==> src/rtl/execute_stage.sv <==
`default_nettype none
// ============================================================================
// Module      : execute_stage
// Description : MIPS EX stage with operand forwarding, ALU, optional iterative
//               multiplier (EXEC_MUL_EN) and EX/MEM pipeline register.
// Revision    : 1.0 - initial release
// ============================================================================
module execute_stage #(
    parameter int MUL_STEP = 1  // multiplier bits retired per cycle: 1, 2 or 4
) (
    input  logic        clk,
    input  logic        reset,
    input  logic        regWriteE,
    input  logic        memToRegE,
    input  logic        memWriteE,
    input  logic [1:0]  aluControlE,
    input  logic        aluSrcE,
    input  logic        regDstE,
    input  logic        mulE,
    input  logic [31:0] rd1E,
    input  logic [31:0] rd2E,
    input  logic [31:0] signImmE,
    input  logic [4:0]  rtE,
    input  logic [4:0]  rdE,
    input  logic [1:0]  forwardAE,
    input  logic [1:0]  forwardBE,
    input  logic [31:0] resultW,
    output logic        stallE,
    output logic        regWriteM,
    output logic        memToRegM,
    output logic        memWriteM,
    output logic [31:0] aluOutM,
    output logic [31:0] writeDataM,
    output logic [4:0]  writeRegM
);

    localparam logic [5:0] c_ITERS = 6'(32 / MUL_STEP);

    logic [31:0] w_srcA;
    logic [31:0] w_writeDataE;
    logic [31:0] w_srcB;
    logic [31:0] w_aluResult;
    logic [31:0] w_result;
    logic [4:0]  w_writeRegE;

    always_comb begin
        w_srcA = rd1E;
        case (forwardAE)
            2'b01:   w_srcA = resultW;
            2'b10:   w_srcA = aluOutM;
            default: w_srcA = rd1E;
        endcase
    end

    always_comb begin
        w_writeDataE = rd2E;
        case (forwardBE)
            2'b01:   w_writeDataE = resultW;
            2'b10:   w_writeDataE = aluOutM;
            default: w_writeDataE = rd2E;
        endcase
    end

    assign w_srcB      = aluSrcE ? signImmE : w_writeDataE;
    assign w_writeRegE = regDstE ? rdE : rtE;

    always_comb begin
        w_aluResult = w_srcA + w_srcB;
        case (aluControlE)
            2'b01:   w_aluResult = w_srcA - w_srcB;
            2'b10:   w_aluResult = w_srcA & w_srcB;
            2'b11:   w_aluResult = w_srcA | w_srcB;
            default: w_aluResult = w_srcA + w_srcB;
        endcase
    end

`ifdef EXEC_MUL_EN
    localparam logic [1:0] c_IDLE = 2'd0;
    localparam logic [1:0] c_BUSY = 2'd1;
    localparam logic [1:0] c_DONE = 2'd2;

    logic [1:0]  r_state;
    logic [1:0]  w_nextState;
    logic [31:0] r_mcand;
    logic [31:0] r_mplier;
    logic [31:0] r_acc;
    logic [5:0]  r_count;
    logic [31:0] w_partial;

    always_ff @(posedge clk) begin
        if (reset) begin
            r_state <= c_IDLE;
        end else begin
            r_state <= w_nextState;
        end
    end

    always_comb begin
        w_nextState = r_state;
        case (r_state)
            c_IDLE:  if (mulE) w_nextState = c_BUSY;
            c_BUSY:  if (r_count == 6'd1) w_nextState = c_DONE;
            c_DONE:  w_nextState = c_IDLE;
            default: w_nextState = c_IDLE;
        endcase
    end

    always_comb begin
        stallE = mulE && (r_state != c_DONE);
    end

    // Low MUL_STEP bits of the multiplier times the shifted multiplicand.
    always_comb begin
        w_partial = '0;
        for (int i = 0; i < MUL_STEP; i++) begin
            if (r_mplier[i]) begin
                w_partial = w_partial + (r_mcand << i);
            end
        end
    end

    always_ff @(posedge clk) begin
        if (reset) begin
            r_mcand  <= '0;
            r_mplier <= '0;
            r_acc    <= '0;
            r_count  <= '0;
        end else if (r_state == c_IDLE && mulE) begin
            r_mcand  <= w_srcA;
            r_mplier <= w_srcB;
            r_acc    <= '0;
            r_count  <= c_ITERS;
        end else if (r_state == c_BUSY) begin
            r_acc    <= r_acc + w_partial;
            r_mcand  <= r_mcand << MUL_STEP;
            r_mplier <= r_mplier >> MUL_STEP;
            r_count  <= r_count - 6'd1;
        end
    end

    assign w_result = mulE ? r_acc : w_aluResult;
`else
    logic w_unused_mul;

    assign w_unused_mul = mulE | (|c_ITERS);
    assign stallE       = 1'b0;
    assign w_result     = w_aluResult;
`endif

    // A stalled instruction leaves a zeroed bubble in EX/MEM.
    always_ff @(posedge clk) begin
        if (reset || stallE) begin
            regWriteM  <= 1'b0;
            memToRegM  <= 1'b0;
            memWriteM  <= 1'b0;
            aluOutM    <= '0;
            writeDataM <= '0;
            writeRegM  <= '0;
        end else begin
            regWriteM  <= regWriteE;
            memToRegM  <= memToRegE;
            memWriteM  <= memWriteE;
            aluOutM    <= w_result;
            writeDataM <= w_writeDataE;
            writeRegM  <= w_writeRegE;
        end
    end

endmodule
`default_nettype wire

==> config.mk <==
export PLATFORM = asap7
export DESIGN_NAME = execute_stage
export DESIGN_NICKNAME = d
export VERILOG_FILES = /design/src/rtl/execute_stage.sv
export SDC_FILE = /design/constraint.sdc
export NUM_CORES = 1
export LEC_CHECK = 0
export BUFFER_PORTS_ARGS = -buffer_cell BUFx2_ASAP7_75t_R
export CORE_ASPECT_RATIO = 0.5
export CORE_MARGIN = 3
export CORE_UTILIZATION = 25
export CORNER = TC
export DETAILED_ROUTE_END_ITERATION = 12
export HOLD_SLACK_MARGIN = 6.0
export PLACE_DENSITY = 0.48
export SLEW_MARGIN = 20
export SYNTH_ARGS = -nofsm -noshare
export SYNTH_HDL_FRONTEND = slang
export SYNTH_SLANG_ARGS = --single-unit
==> constraint.sdc <==
# times in ps, capacitances in fF
create_clock -name clk -period 525 [get_ports clk]
set_clock_uncertainty 10 [all_clocks]
set_input_delay 52.5 -clock clk [delete_from_list [all_inputs] [get_ports clk]]
set_output_delay 52.5 -clock clk [all_outputs]
set_load 1 [all_outputs]
==> results of run 1 <==
[cell type report]
cell class,instances,area (sq um),share of cell area
multi-input cells,1357,156,0.605
repair buffers,754,66.3,0.258
flip-flops and latches,72,21.0,0.0816
inverters,138,6.21,0.0241
well taps,178,5.19,0.0202
clock buffers,10,2.01,0.00782
clock inverters,6,0.919,0.00357
tie cells,1,0.0437,0.000170
[worst register-to-register path, stage by stage, from the launching register on]
cell and delay, ps:
DFFHQNx1 65, INVx1 19, AND2x2 26, OR5x1 45, AO22x2 34, OR3x2 45, BUFx6f 29, OA31x2 26
OR5x1 52, BUFx3 25, OR5x1 50, OR3x1 41, NOR2x1 29, AO211x2 36, OA211x2 27
[cells by family after synthesis]
kind of cell,share of synthesized area
other cells,0.000226
fa+ha+maj,0.0316
simple gates,0.360
compound gates,0.362
buf+inv,0.0886
flops,0.109
xor+xnor,0.0490
[layer usage]
metal | vias to the layer above | global-route usage
M1 | 7433 | -
M2 | 10632 | 0.142
M3 | 887 | 0.170
M4 | 270 | 0.0140
M5 | 0 | 0.0390
M6 | 0 | 0
M7 | - | 0
[state kept, by name (all words and copies together), names as in the netlist]
| signal | flops |
|---|---|
| aluOutM | 32 |
| memToRegM | 1 |
| memWriteM | 1 |
| regWriteM | 1 |
| writeDataM | 32 |
| writeRegM | 5 |
[cell usage in the layout (no fill, tap or decap), types with 35 or more instances in the layout]
cell type	count
MAJx2	45
OA211x2	94
OR4x1	35
BUFx2	224
NOR2x1	57
BUFx6f	61
OR3x1	81
OA21x2	58
AND3x1	52
NAND2x1	181
XNOR2x2	50
AND2x2	142
OA31x2	37
AO31x2	36
BUFx3	467
AO21x1	99
OR2x2	58
INVx1	133
OAI21x1	48
DFFHQNx1	72
[repair_timing]
item	CTS	global route
pin swaps	9	12
hold buffers	3	0
endpoints found under the setup margin	20	21
cloned	0	1
gates resized for setup	9	8
endpoints found under the hold margin	3	0
setup buffers	10	10
[worst min-delay path by stage]
stage               slack [ps]              endpoint       from
floorplan                   49  memToRegM$_SDFF_PP0_  memToRegE
finish                      15  regWriteM$_SDFF_PP0_  regWriteE
detailed placement          65  regWriteM$_SDFF_PP0_  regWriteE
global placement            65  regWriteM$_SDFF_PP0_  regWriteE
global route                10  regWriteM$_SDFF_PP0_  regWriteE
CTS                          9  regWriteM$_SDFF_PP0_  regWriteE
[power by group]
group,internal (mW),switching (mW)
clock,0.0858,0.0861
sequential,0.189,0.0122
combinational,0.451,0.387
total,0.726,0.485
==> flow_metrics.tcl, run 1 <==
set metrics [dict create \
    vias 19222 \
    instances_no_fill 2516 \
    die_y_um 25.7 \
    grt_pass1_wl_mm 10.8 \
    cp.arrival_ps 606 \
    antenna_cells 0 \
    critPathMaxStageDelay_ps 65 \
    setup_tns_ps -488 \
    postRouteWirelength_mm 7.62 \
    powerDensity_nw_per_um2 4710 \
    row_count 71 \
    core_sq_um 753 \
    reg2reg_depth 14 \
    period_minus_slack_ps 568 \
    synthCells 1688 \
    path_clk_slew_ps 21 \
    drv_cap 0 \
    io_buffers 222 \
    drtAntennaViolNets 0 \
    cp_slowest_cell "DFFHQNx1" \
    r2r_end "aluOutM[26]$_SDFF_PP0_" \
    violations "setup timing" \
    dp_cells 2476 \
    peakVddDrop_mv 1.75 \
    cts.sinks 72 \
    area_delta_synth_final_pct 33.2 \
    dp_hpwl_mm 6.52 \
    wl_m2_mm 2.60 \
    power_leakage_nw 227 \
    drive_above_1_share 0.578 \
    vias_per_cell 7.64 \
    highest_layer "M5" \
    crit_fanout 8 \
    ys_ff_latch 72 \
    startpoint "aluOutM[6]$_SDFF_PP0_" \
    finish.instance_area_sq_um 257 \
    required_ps 564 \
    synth_commonest_cells "NAND2x1 (184), AND2x2 (145), INVx1 (137), AO21x1 (102), BUFx2 (96)" \
    ys_types 52 \
    status "finished, violations left" \
    drt-pass1-iter-count 4 \
    path_depth 14 \
    syn_nets 1841 \
    synth_seq_area_share 0.109 \
    hold_viol 0 \
    synthFlopType "DFFHQNx1" \
    drc 0 \
    cts_made_buffers 9 \
    synth.most_common_cell "NAND2x1" \
    synth_top_area_frac 0.109 \
    grt_use_total 0.0758 \
    power_mw 1.21 \
    rsz0062_at_grt "yes" \
    ys_top_cells_by_area "DFFHQNx1 (11%), NAND2x1 (8.3%), AND2x2 (6.6%), OA211x2 (5.7%), AO21x1 (4.6%)" \
    async_flop_share 0 \
    ios 225 \
    critPathCapture "aluOutM[26]$_SDFF_PP0_" \
    cts_tree "built" \
    wl_per_cell_um 3.03 \
    htree_levels 3 \
    nNetsFinal 2486 \
    worst-path-buf-inv 3 \
    syn_area_per_cell_sq_um 0.114 \
    die_w_um 45.3 \
    critical_path_class "register to register" \
    overflow 0 \
    num-fill-cells 3829 \
    finalMaxSlewViolations 0 \
    fmax_mhz 1760 \
    grt_pass1_vias 17644 \
    finish.utilization 0.342 \
    clock_latency_ps 61 \
    setup_viol 18 \
    place_area_sq_um 252 \
    worst_hold_slack_ps 15.0 \
    gp_congestion 0.605 \
    r2r_slack_ps -43 \
    wl_m3_mm 3.97 \
    fin_ws_ps -42.6 \
    synth_warnings 1 \
    crit_family "simple AND/OR/NAND/NOR gates" \
    root_buffer "BUFx8" \
    hold_depth 3 \
    yosysTopAreaCell "DFFHQNx1" \
    dieArea_sq_um 1160 \
    cp-start-kind "register" \
    grt_max_degree 50 \
    min_period_over_period 1.08 \
    wl_m4_um 415 \
    start_util 0.257 \
    crit_chain "INVx1 > AND2x2 > OR5x1 > AO22x2 > OR3x2 > BUFx6f > OA31x2 > OR5x1 > BUFx3 > OR5x1 > OR3x1 > NOR2x1 > AO211x2 > OA211x2" \
    min_path_type "input port to register" \
    critPathMostFrequentCell "OR5x1" \
    dp_slack_ps -91.4 \
    synthesis.area_sq_um 193 \
    worstSetupEndpointType "register" \
    worstReg2RegStart "aluOutM[6]$_SDFF_PP0_" \
    slew_headroom 0.483 \
    drt_iter0_drc 325 \
    worst_pin_slew_ps 165 \
    clk_path_buf_depth 2 \
]
(Power assumes the default switching activity.)
==> inputs of run 2 (changes only) <==
--- a/config.mk
+++ b/config.mk
@@ -10,6 +10,7 @@
 export CORE_MARGIN = 3
 export CORE_UTILIZATION = 25
 export CORNER = TC
+export CTS_BUF_LIST = BUFx8_ASAP7_75t_R
 export DETAILED_ROUTE_END_ITERATION = 12
 export HOLD_SLACK_MARGIN = 6.0
 export PLACE_DENSITY = 0.48
==> run 2 against run 1 <==
The flow still finishes with violations (setup timing). Via count barely moved. Sequential power barely moved. Count of clock-buffer cells in the layout fell by 1. Worst setup slack got worse by 0.65 ps. Sequential cell count did not move. Combinational power barely moved. Die area did not move. Worst hold slack got worse by 0.55 ps. Fmax fell by 0.11%. Global-route usage barely moved. Final area fell by 0.14%. Critical path type unchanged. Largest cell class unchanged.
==> flow_metrics.tcl, run 2 (same netlist as run 1, synthesis figures left out) <==
set metrics [dict create \
    postRouteWirelength_mm 7.62 \
    power_leakage_nw 226 \
    power_mw 1.19 \
    min_path_type "input port to register" \
    area_delta_synth_final_pct 33.0 \
    vias_per_cell 7.64 \
    period_minus_slack_ps 568 \
    drc 0 \
    cp_slowest_cell "DFFHQNx1" \
    cp.arrival_ps 607 \
    ios 225 \
    start_util 0.257 \
    dp_cells 2476 \
    worstSetupEndpointType "register" \
    finish.utilization 0.342 \
    clock_latency_ps 62 \
    die_y_um 25.7 \
    peakVddDrop_mv 1.74 \
    layout_common_cells "BUFx3 (467), BUFx2 (224), NAND2x1 (181)" \
    reg.largest.list "aluOutM (32), writeDataM (32), writeRegM (5)" \
    antenna_cells 0 \
    seqPwrFrac 0.169 \
    layout_commonest_cell "BUFx3" \
    fmax_mhz 1760 \
    combPwrFrac 0.702 \
    die_w_um 45.3 \
    grt_use_total 0.0758 \
    cts.sinks 72 \
    p_int_mw 0.708 \
    drt_iter0_drc 348 \
    critPathMostFrequentCell "OR5x1" \
    instances_no_fill 2516 \
    num-fill-cells 3833 \
    pwr-share-clk 0.129 \
    gp_congestion 0.605 \
    swShare 0.407 \
    fin_ws_ps -43.2 \
    clk_path_buf_depth 2 \
    use_m3 0.170 \
    nNetsFinal 2486 \
    violations "setup timing" \
    io_buffers 222 \
    dp_hpwl_mm 6.52 \
    setup_viol 18 \
    dieArea_sq_um 1160 \
    core_sq_um 753 \
    required_ps 564 \
    finalMaxSlewViolations 0 \
    hold_viol 0 \
    overflow 0 \
    drtAntennaViolNets 0 \
    grt_pass1_wl_mm 10.8 \
    crit_fanout 8 \
    root_buffer "BUFx8" \
    hold_depth 3 \
    path_clk_slew_ps 22 \
    drv_cap 0 \
    critPathMaxStageDelay_ps 65 \
    row_count 71 \
    drive_above_1_share 0.578 \
    htree_levels 3 \
    drt-pass1-iter-count 4 \
    cts_tree "built" \
    rsz0062_at_grt "yes" \
    slew_headroom 0.483 \
    grt_max_degree 50 \
    crit_chain "INVx1 > AND2x2 > OR5x1 > AO22x2 > OR3x2 > BUFx6f > OA31x2 > OR5x1 > BUFx3 > OR5x1 > OR3x1 > NOR2x1 > AO211x2 > OA211x2" \
    critical_path_class "register to register" \
    grtUsagem4 0.0140 \
    grt_pass1_vias 17648 \
    powerDensity_nw_per_um2 4640 \
    cp-start-kind "register" \
    grt-busiest-layer "M3" \
    reg2reg_depth 14 \
    vias 19212 \
    grt_use_m2 0.142 \
    status "finished, violations left" \
    worst_pin_slew_ps 166 \
    min_period_over_period 1.08 \
    wl_per_cell_um 3.03 \
    cts_made_buffers 9 \
    power.switching_mw 0.486 \
]
-- run 2: cell types whose count changed in the layout (fill, tap and decap cells not counted), sizes merged --
cell	before	now
INV	143	144
BUF	764	763
-- run 2: power groups by stage --
stage | sequential (mW) | clock (mW) | combinational (mW)
floorplan | 0.202 | 0 | 0.536
global placement | 0.209 | 0 | 0.824
detailed placement | 0.208 | 0 | 0.824
CTS | 0.203 | 0.156 | 0.833
global route | 0.203 | 0.162 | 0.872
finish | 0.202 | 0.154 | 0.838
-- run 2: routing by layer --
layer / up-vias / routed length (um) / part of all wire
M1: 7433 / - / -
M2: 10639 / 2600 / 0.34
M3: 873 / 3970 / 0.52
M4: 267 / 411 / 0.054
M5: 0 / 634 / 0.083
M6: 0 / 0 / 0
M7: - / 0 / 0
-- run 2: path summary, 6_finish.rpt --
kind | to | start | slack, ps
setup / recovery | aluOutM[26]$_SDFF_PP0_ | aluOutM[6]$_SDFF_PP0_ | -43
hold / removal | regWriteM$_SDFF_PP0_ | regWriteE | 14
setup reg to reg | aluOutM[26]$_SDFF_PP0_ | aluOutM[6]$_SDFF_PP0_ | -43
hold reg to reg | writeDataM[10]$_SDFF_PP0_ | aluOutM[10]$_SDFF_PP0_ | 90
-- run 2: final cells by class --
cell class                      count  area, sq um  area share
Clock buffer                        9         1.57     0.00612
Clock inverter                      7         1.01     0.00391
Tap cell                          178         5.19      0.0202
Timing Repair Buffer              754         66.3       0.258
Inverter                          138         6.21      0.0242
Sequential cell                    72         21.0      0.0817
Multi-Input combinational cell   1357          156       0.606
Tie cell                            1       0.0437    0.000170
-- run 2: worst max-delay path, delay by kind of cell, from the launching register on --
family	cells	cell delay [ps]
AOI/OAI and AO/OA	4	119
buffers and inverters	3	69
and+or+nand+nor	7	286
DFF	1	65
-- run 2: what timing repair did --
item,in CTS,in global routing
hold buffers,3,0
setup buffers,10,10
pin swaps,9,12
gates cloned,0,1
setup endpoints to repair,20,21
resized for setup,9,8
endpoints found under the hold margin,3,0
-- run 2: through the flow --
step	TNS, ps	hold slack (ps)	area [sq um]	setup slack, ps
after floorplan	-518	48.5	194	-42.3
after global placement	-1554	65.2	252	-88.6
after detailed placement	-1586	65.4	252	-91.4
after CTS	-431	8.64	256	-39.2
after global routing	-709	9.58	257	-50.8
final	-501	14.4	257	-43.2
==> inputs of run 3 (changes only) <==
--- a/config.mk
+++ b/config.mk
@@ -10,10 +10,11 @@
 export CORE_MARGIN = 3
 export CORE_UTILIZATION = 25
 export CORNER = TC
-export CTS_BUF_LIST = BUFx8_ASAP7_75t_R
+export CTS_CLUSTER_DIAMETER = 5
 export DETAILED_ROUTE_END_ITERATION = 12
 export HOLD_SLACK_MARGIN = 6.0
 export PLACE_DENSITY = 0.48
+export SETUP_SLACK_MARGIN = 50.0
 export SLEW_MARGIN = 20
 export SYNTH_ARGS = -nofsm -noshare
 export SYNTH_HDL_FRONTEND = slang
==> run 3 against run 2 <==
The flow still finishes with violations (setup timing). Routed wire length up 2.3%. Register-to-register slack improved by 12 ps. Fmax grew 2.1%. Sequential power about the same. Via count is 0.68% higher. Sequential cell count unchanged. Die area unchanged. Final cell count grew 0.16%. Utilization rose by 0.29 points. Critical path type unchanged. Critical endpoint is now aluOutM[25]$_SDFF_PP0_. Highest routed layer is now M7.
==> flow_metrics.tcl, run 3 (same netlist as run 1, synthesis figures left out) <==
set metrics [dict create \
    drt_iter0_drc 335 \
    overflow 0 \
    power_mw 1.27 \
    ios 225 \
    fin_ws_ps -31.5 \
    fmax_mhz 1800 \
    clock_latency_ps 63 \
    vias 19343 \
    postRouteWirelength_mm 7.79 \
    hold_viol 0 \
    die_y_um 25.7 \
    start_util 0.257 \
    die_w_um 45.3 \
    period_minus_slack_ps 557 \
    reg.largest.list "aluOutM (32), writeDataM (32), writeRegM (5)" \
    setup_viol 19 \
    peakVddDrop_mv 2.23 \
    dp_cells 2466 \
    finalMaxSlewViolations 0 \
    grt_pass1_vias 18002 \
    dieArea_sq_um 1160 \
    wl_m3_mm 4.16 \
    cp.arrival_ps 604 \
    cts_tree "built" \
    crit_fanout 7 \
    antenna_cells 0 \
    critical_path_class "register to register" \
    rsz0062_at_grt "yes" \
    cts.sinks 72 \
    grt_pass1_wl_mm 11.0 \
    root_buffer "BUFx8" \
    wl_m4_um 398 \
    cts_made_buffers 9 \
    setup_tns_ps -343 \
    wl_per_cell_um 3.09 \
    instances_no_fill 2520 \
    required_ps 573 \
    path_clk_slew_ps 21 \
    drt-pass1-iter-count 4 \
    io_buffers 222 \
    drtAntennaViolNets 0 \
    row_count 71 \
    drv_cap 0 \
    vias_per_cell 7.68 \
    r2r_slack_ps -32 \
    worst_pin_slew_ps 137 \
    area_delta_synth_final_pct 34.2 \
    core_sq_um 753 \
    power_leakage_nw 230 \
    slew_headroom 0.573 \
    worstSetupEndpointType "register" \
    violations "setup timing" \
    nNetsFinal 2490 \
    worst_hold_slack_ps 13.8 \
    wl_m2_mm 2.68 \
    layout_common_cells "BUFx3 (466), BUFx2 (225), NAND2x1 (181)" \
    dp_hpwl_mm 6.68 \
    gp_congestion 0.596 \
    min_path_type "input port to register" \
    drive_above_1_share 0.579 \
    grt_max_degree 35 \
    powerDensity_nw_per_um2 4890 \
    status "finished, violations left" \
    cp-start-kind "register" \
    layout_commonest_cell "BUFx3" \
    htree_levels 3 \
    drc 0 \
    clk_path_buf_depth 2 \
    finish.utilization 0.345 \
    min_period_over_period 1.06 \
    grt_use_total 0.0777 \
]
run 3: cell types whose count changed in the layout (fill, tap and decap cells not counted), moves of 2 or more:
cell          before  now
BUFx24             0    4
BUFx6f            61   65
INVx6              4    0
AND3x1            52   50
CKINVDCx5p33       0    2
run 3: power breakdown:
part,switching [mW],internal [mW]
logic,0.390,0.455
clock network,0.0816,0.138
registers,0.0129,0.189
run 3: final timing paths:
| check | start | to | cells after the start |
|---|---|---|---|
| max reg2reg | aluOutM[6]$_SDFF_PP0_ | aluOutM[25]$_SDFF_PP0_ | 14 |
| min reg2reg | aluOutM[9]$_SDFF_PP0_ | writeDataM[9]$_SDFF_PP0_ | 4 |
| min | regWriteE | regWriteM$_SDFF_PP0_ | 3 |
| max | aluOutM[6]$_SDFF_PP0_ | aluOutM[25]$_SDFF_PP0_ | 14 |
run 3: area by class of cell:
cell class                      count  area, sq um
Tap cell                          178         5.19
Clock inverter                      3        0.714
Fill cell                        3849          493
Inverter                          138         6.20
Multi-Input combinational cell   1357          156
Tie cell                            1       0.0437
Timing Repair Buffer              758         66.9
Clock buffer                       13         3.32
Sequential cell                    72         21.0
run 3: critical path, stage by stage, from the launching register on:
cell and delay, ps:
DFFHQNx1 62, INVx1 17, AND2x2 26, OR5x1 44
AO22x2 34, OR3x2 43, BUFx6f 26, OA31x2 24
OR5x1 54, OR4x1 47, OR3x1 33, OR3x1 27
OA21x2 33, OA211x2 34, AO221x1 31
run 3: per-stage QoR:
stage | worst slack (ps) | instance area [sq um]
after global routing | -46.9 | 259
after global placement | -86.2 | 251
after detailed placement | -88.5 | 251
final | -31.5 | 259
after CTS | -34.1 | 258
after floorplan | -42.3 | 194
run 3: repair_timing:
item,CTS,global route
pin swaps,48,29
hold endpoints to repair,3,0
setup buffers,24,10
hold buffers,3,0
cloned,1,0
endpoints found under the setup margin,23,24
resized for setup,18,9
run 3: layer usage:
| layer | GRT usage | share of wire | vias up |
|---|---|---|---|
| M1 | - | - | 7440 |
| M2 | 0.147 | 0.34 | 10772 |
| M3 | 0.178 | 0.53 | 876 |
| M4 | 0.0135 | 0.051 | 251 |
| M5 | 0.0336 | 0.069 | 2 |
| M6 | 0 | 0 | 2 |
| M7 | 0.000953 | 0.0014 | - |
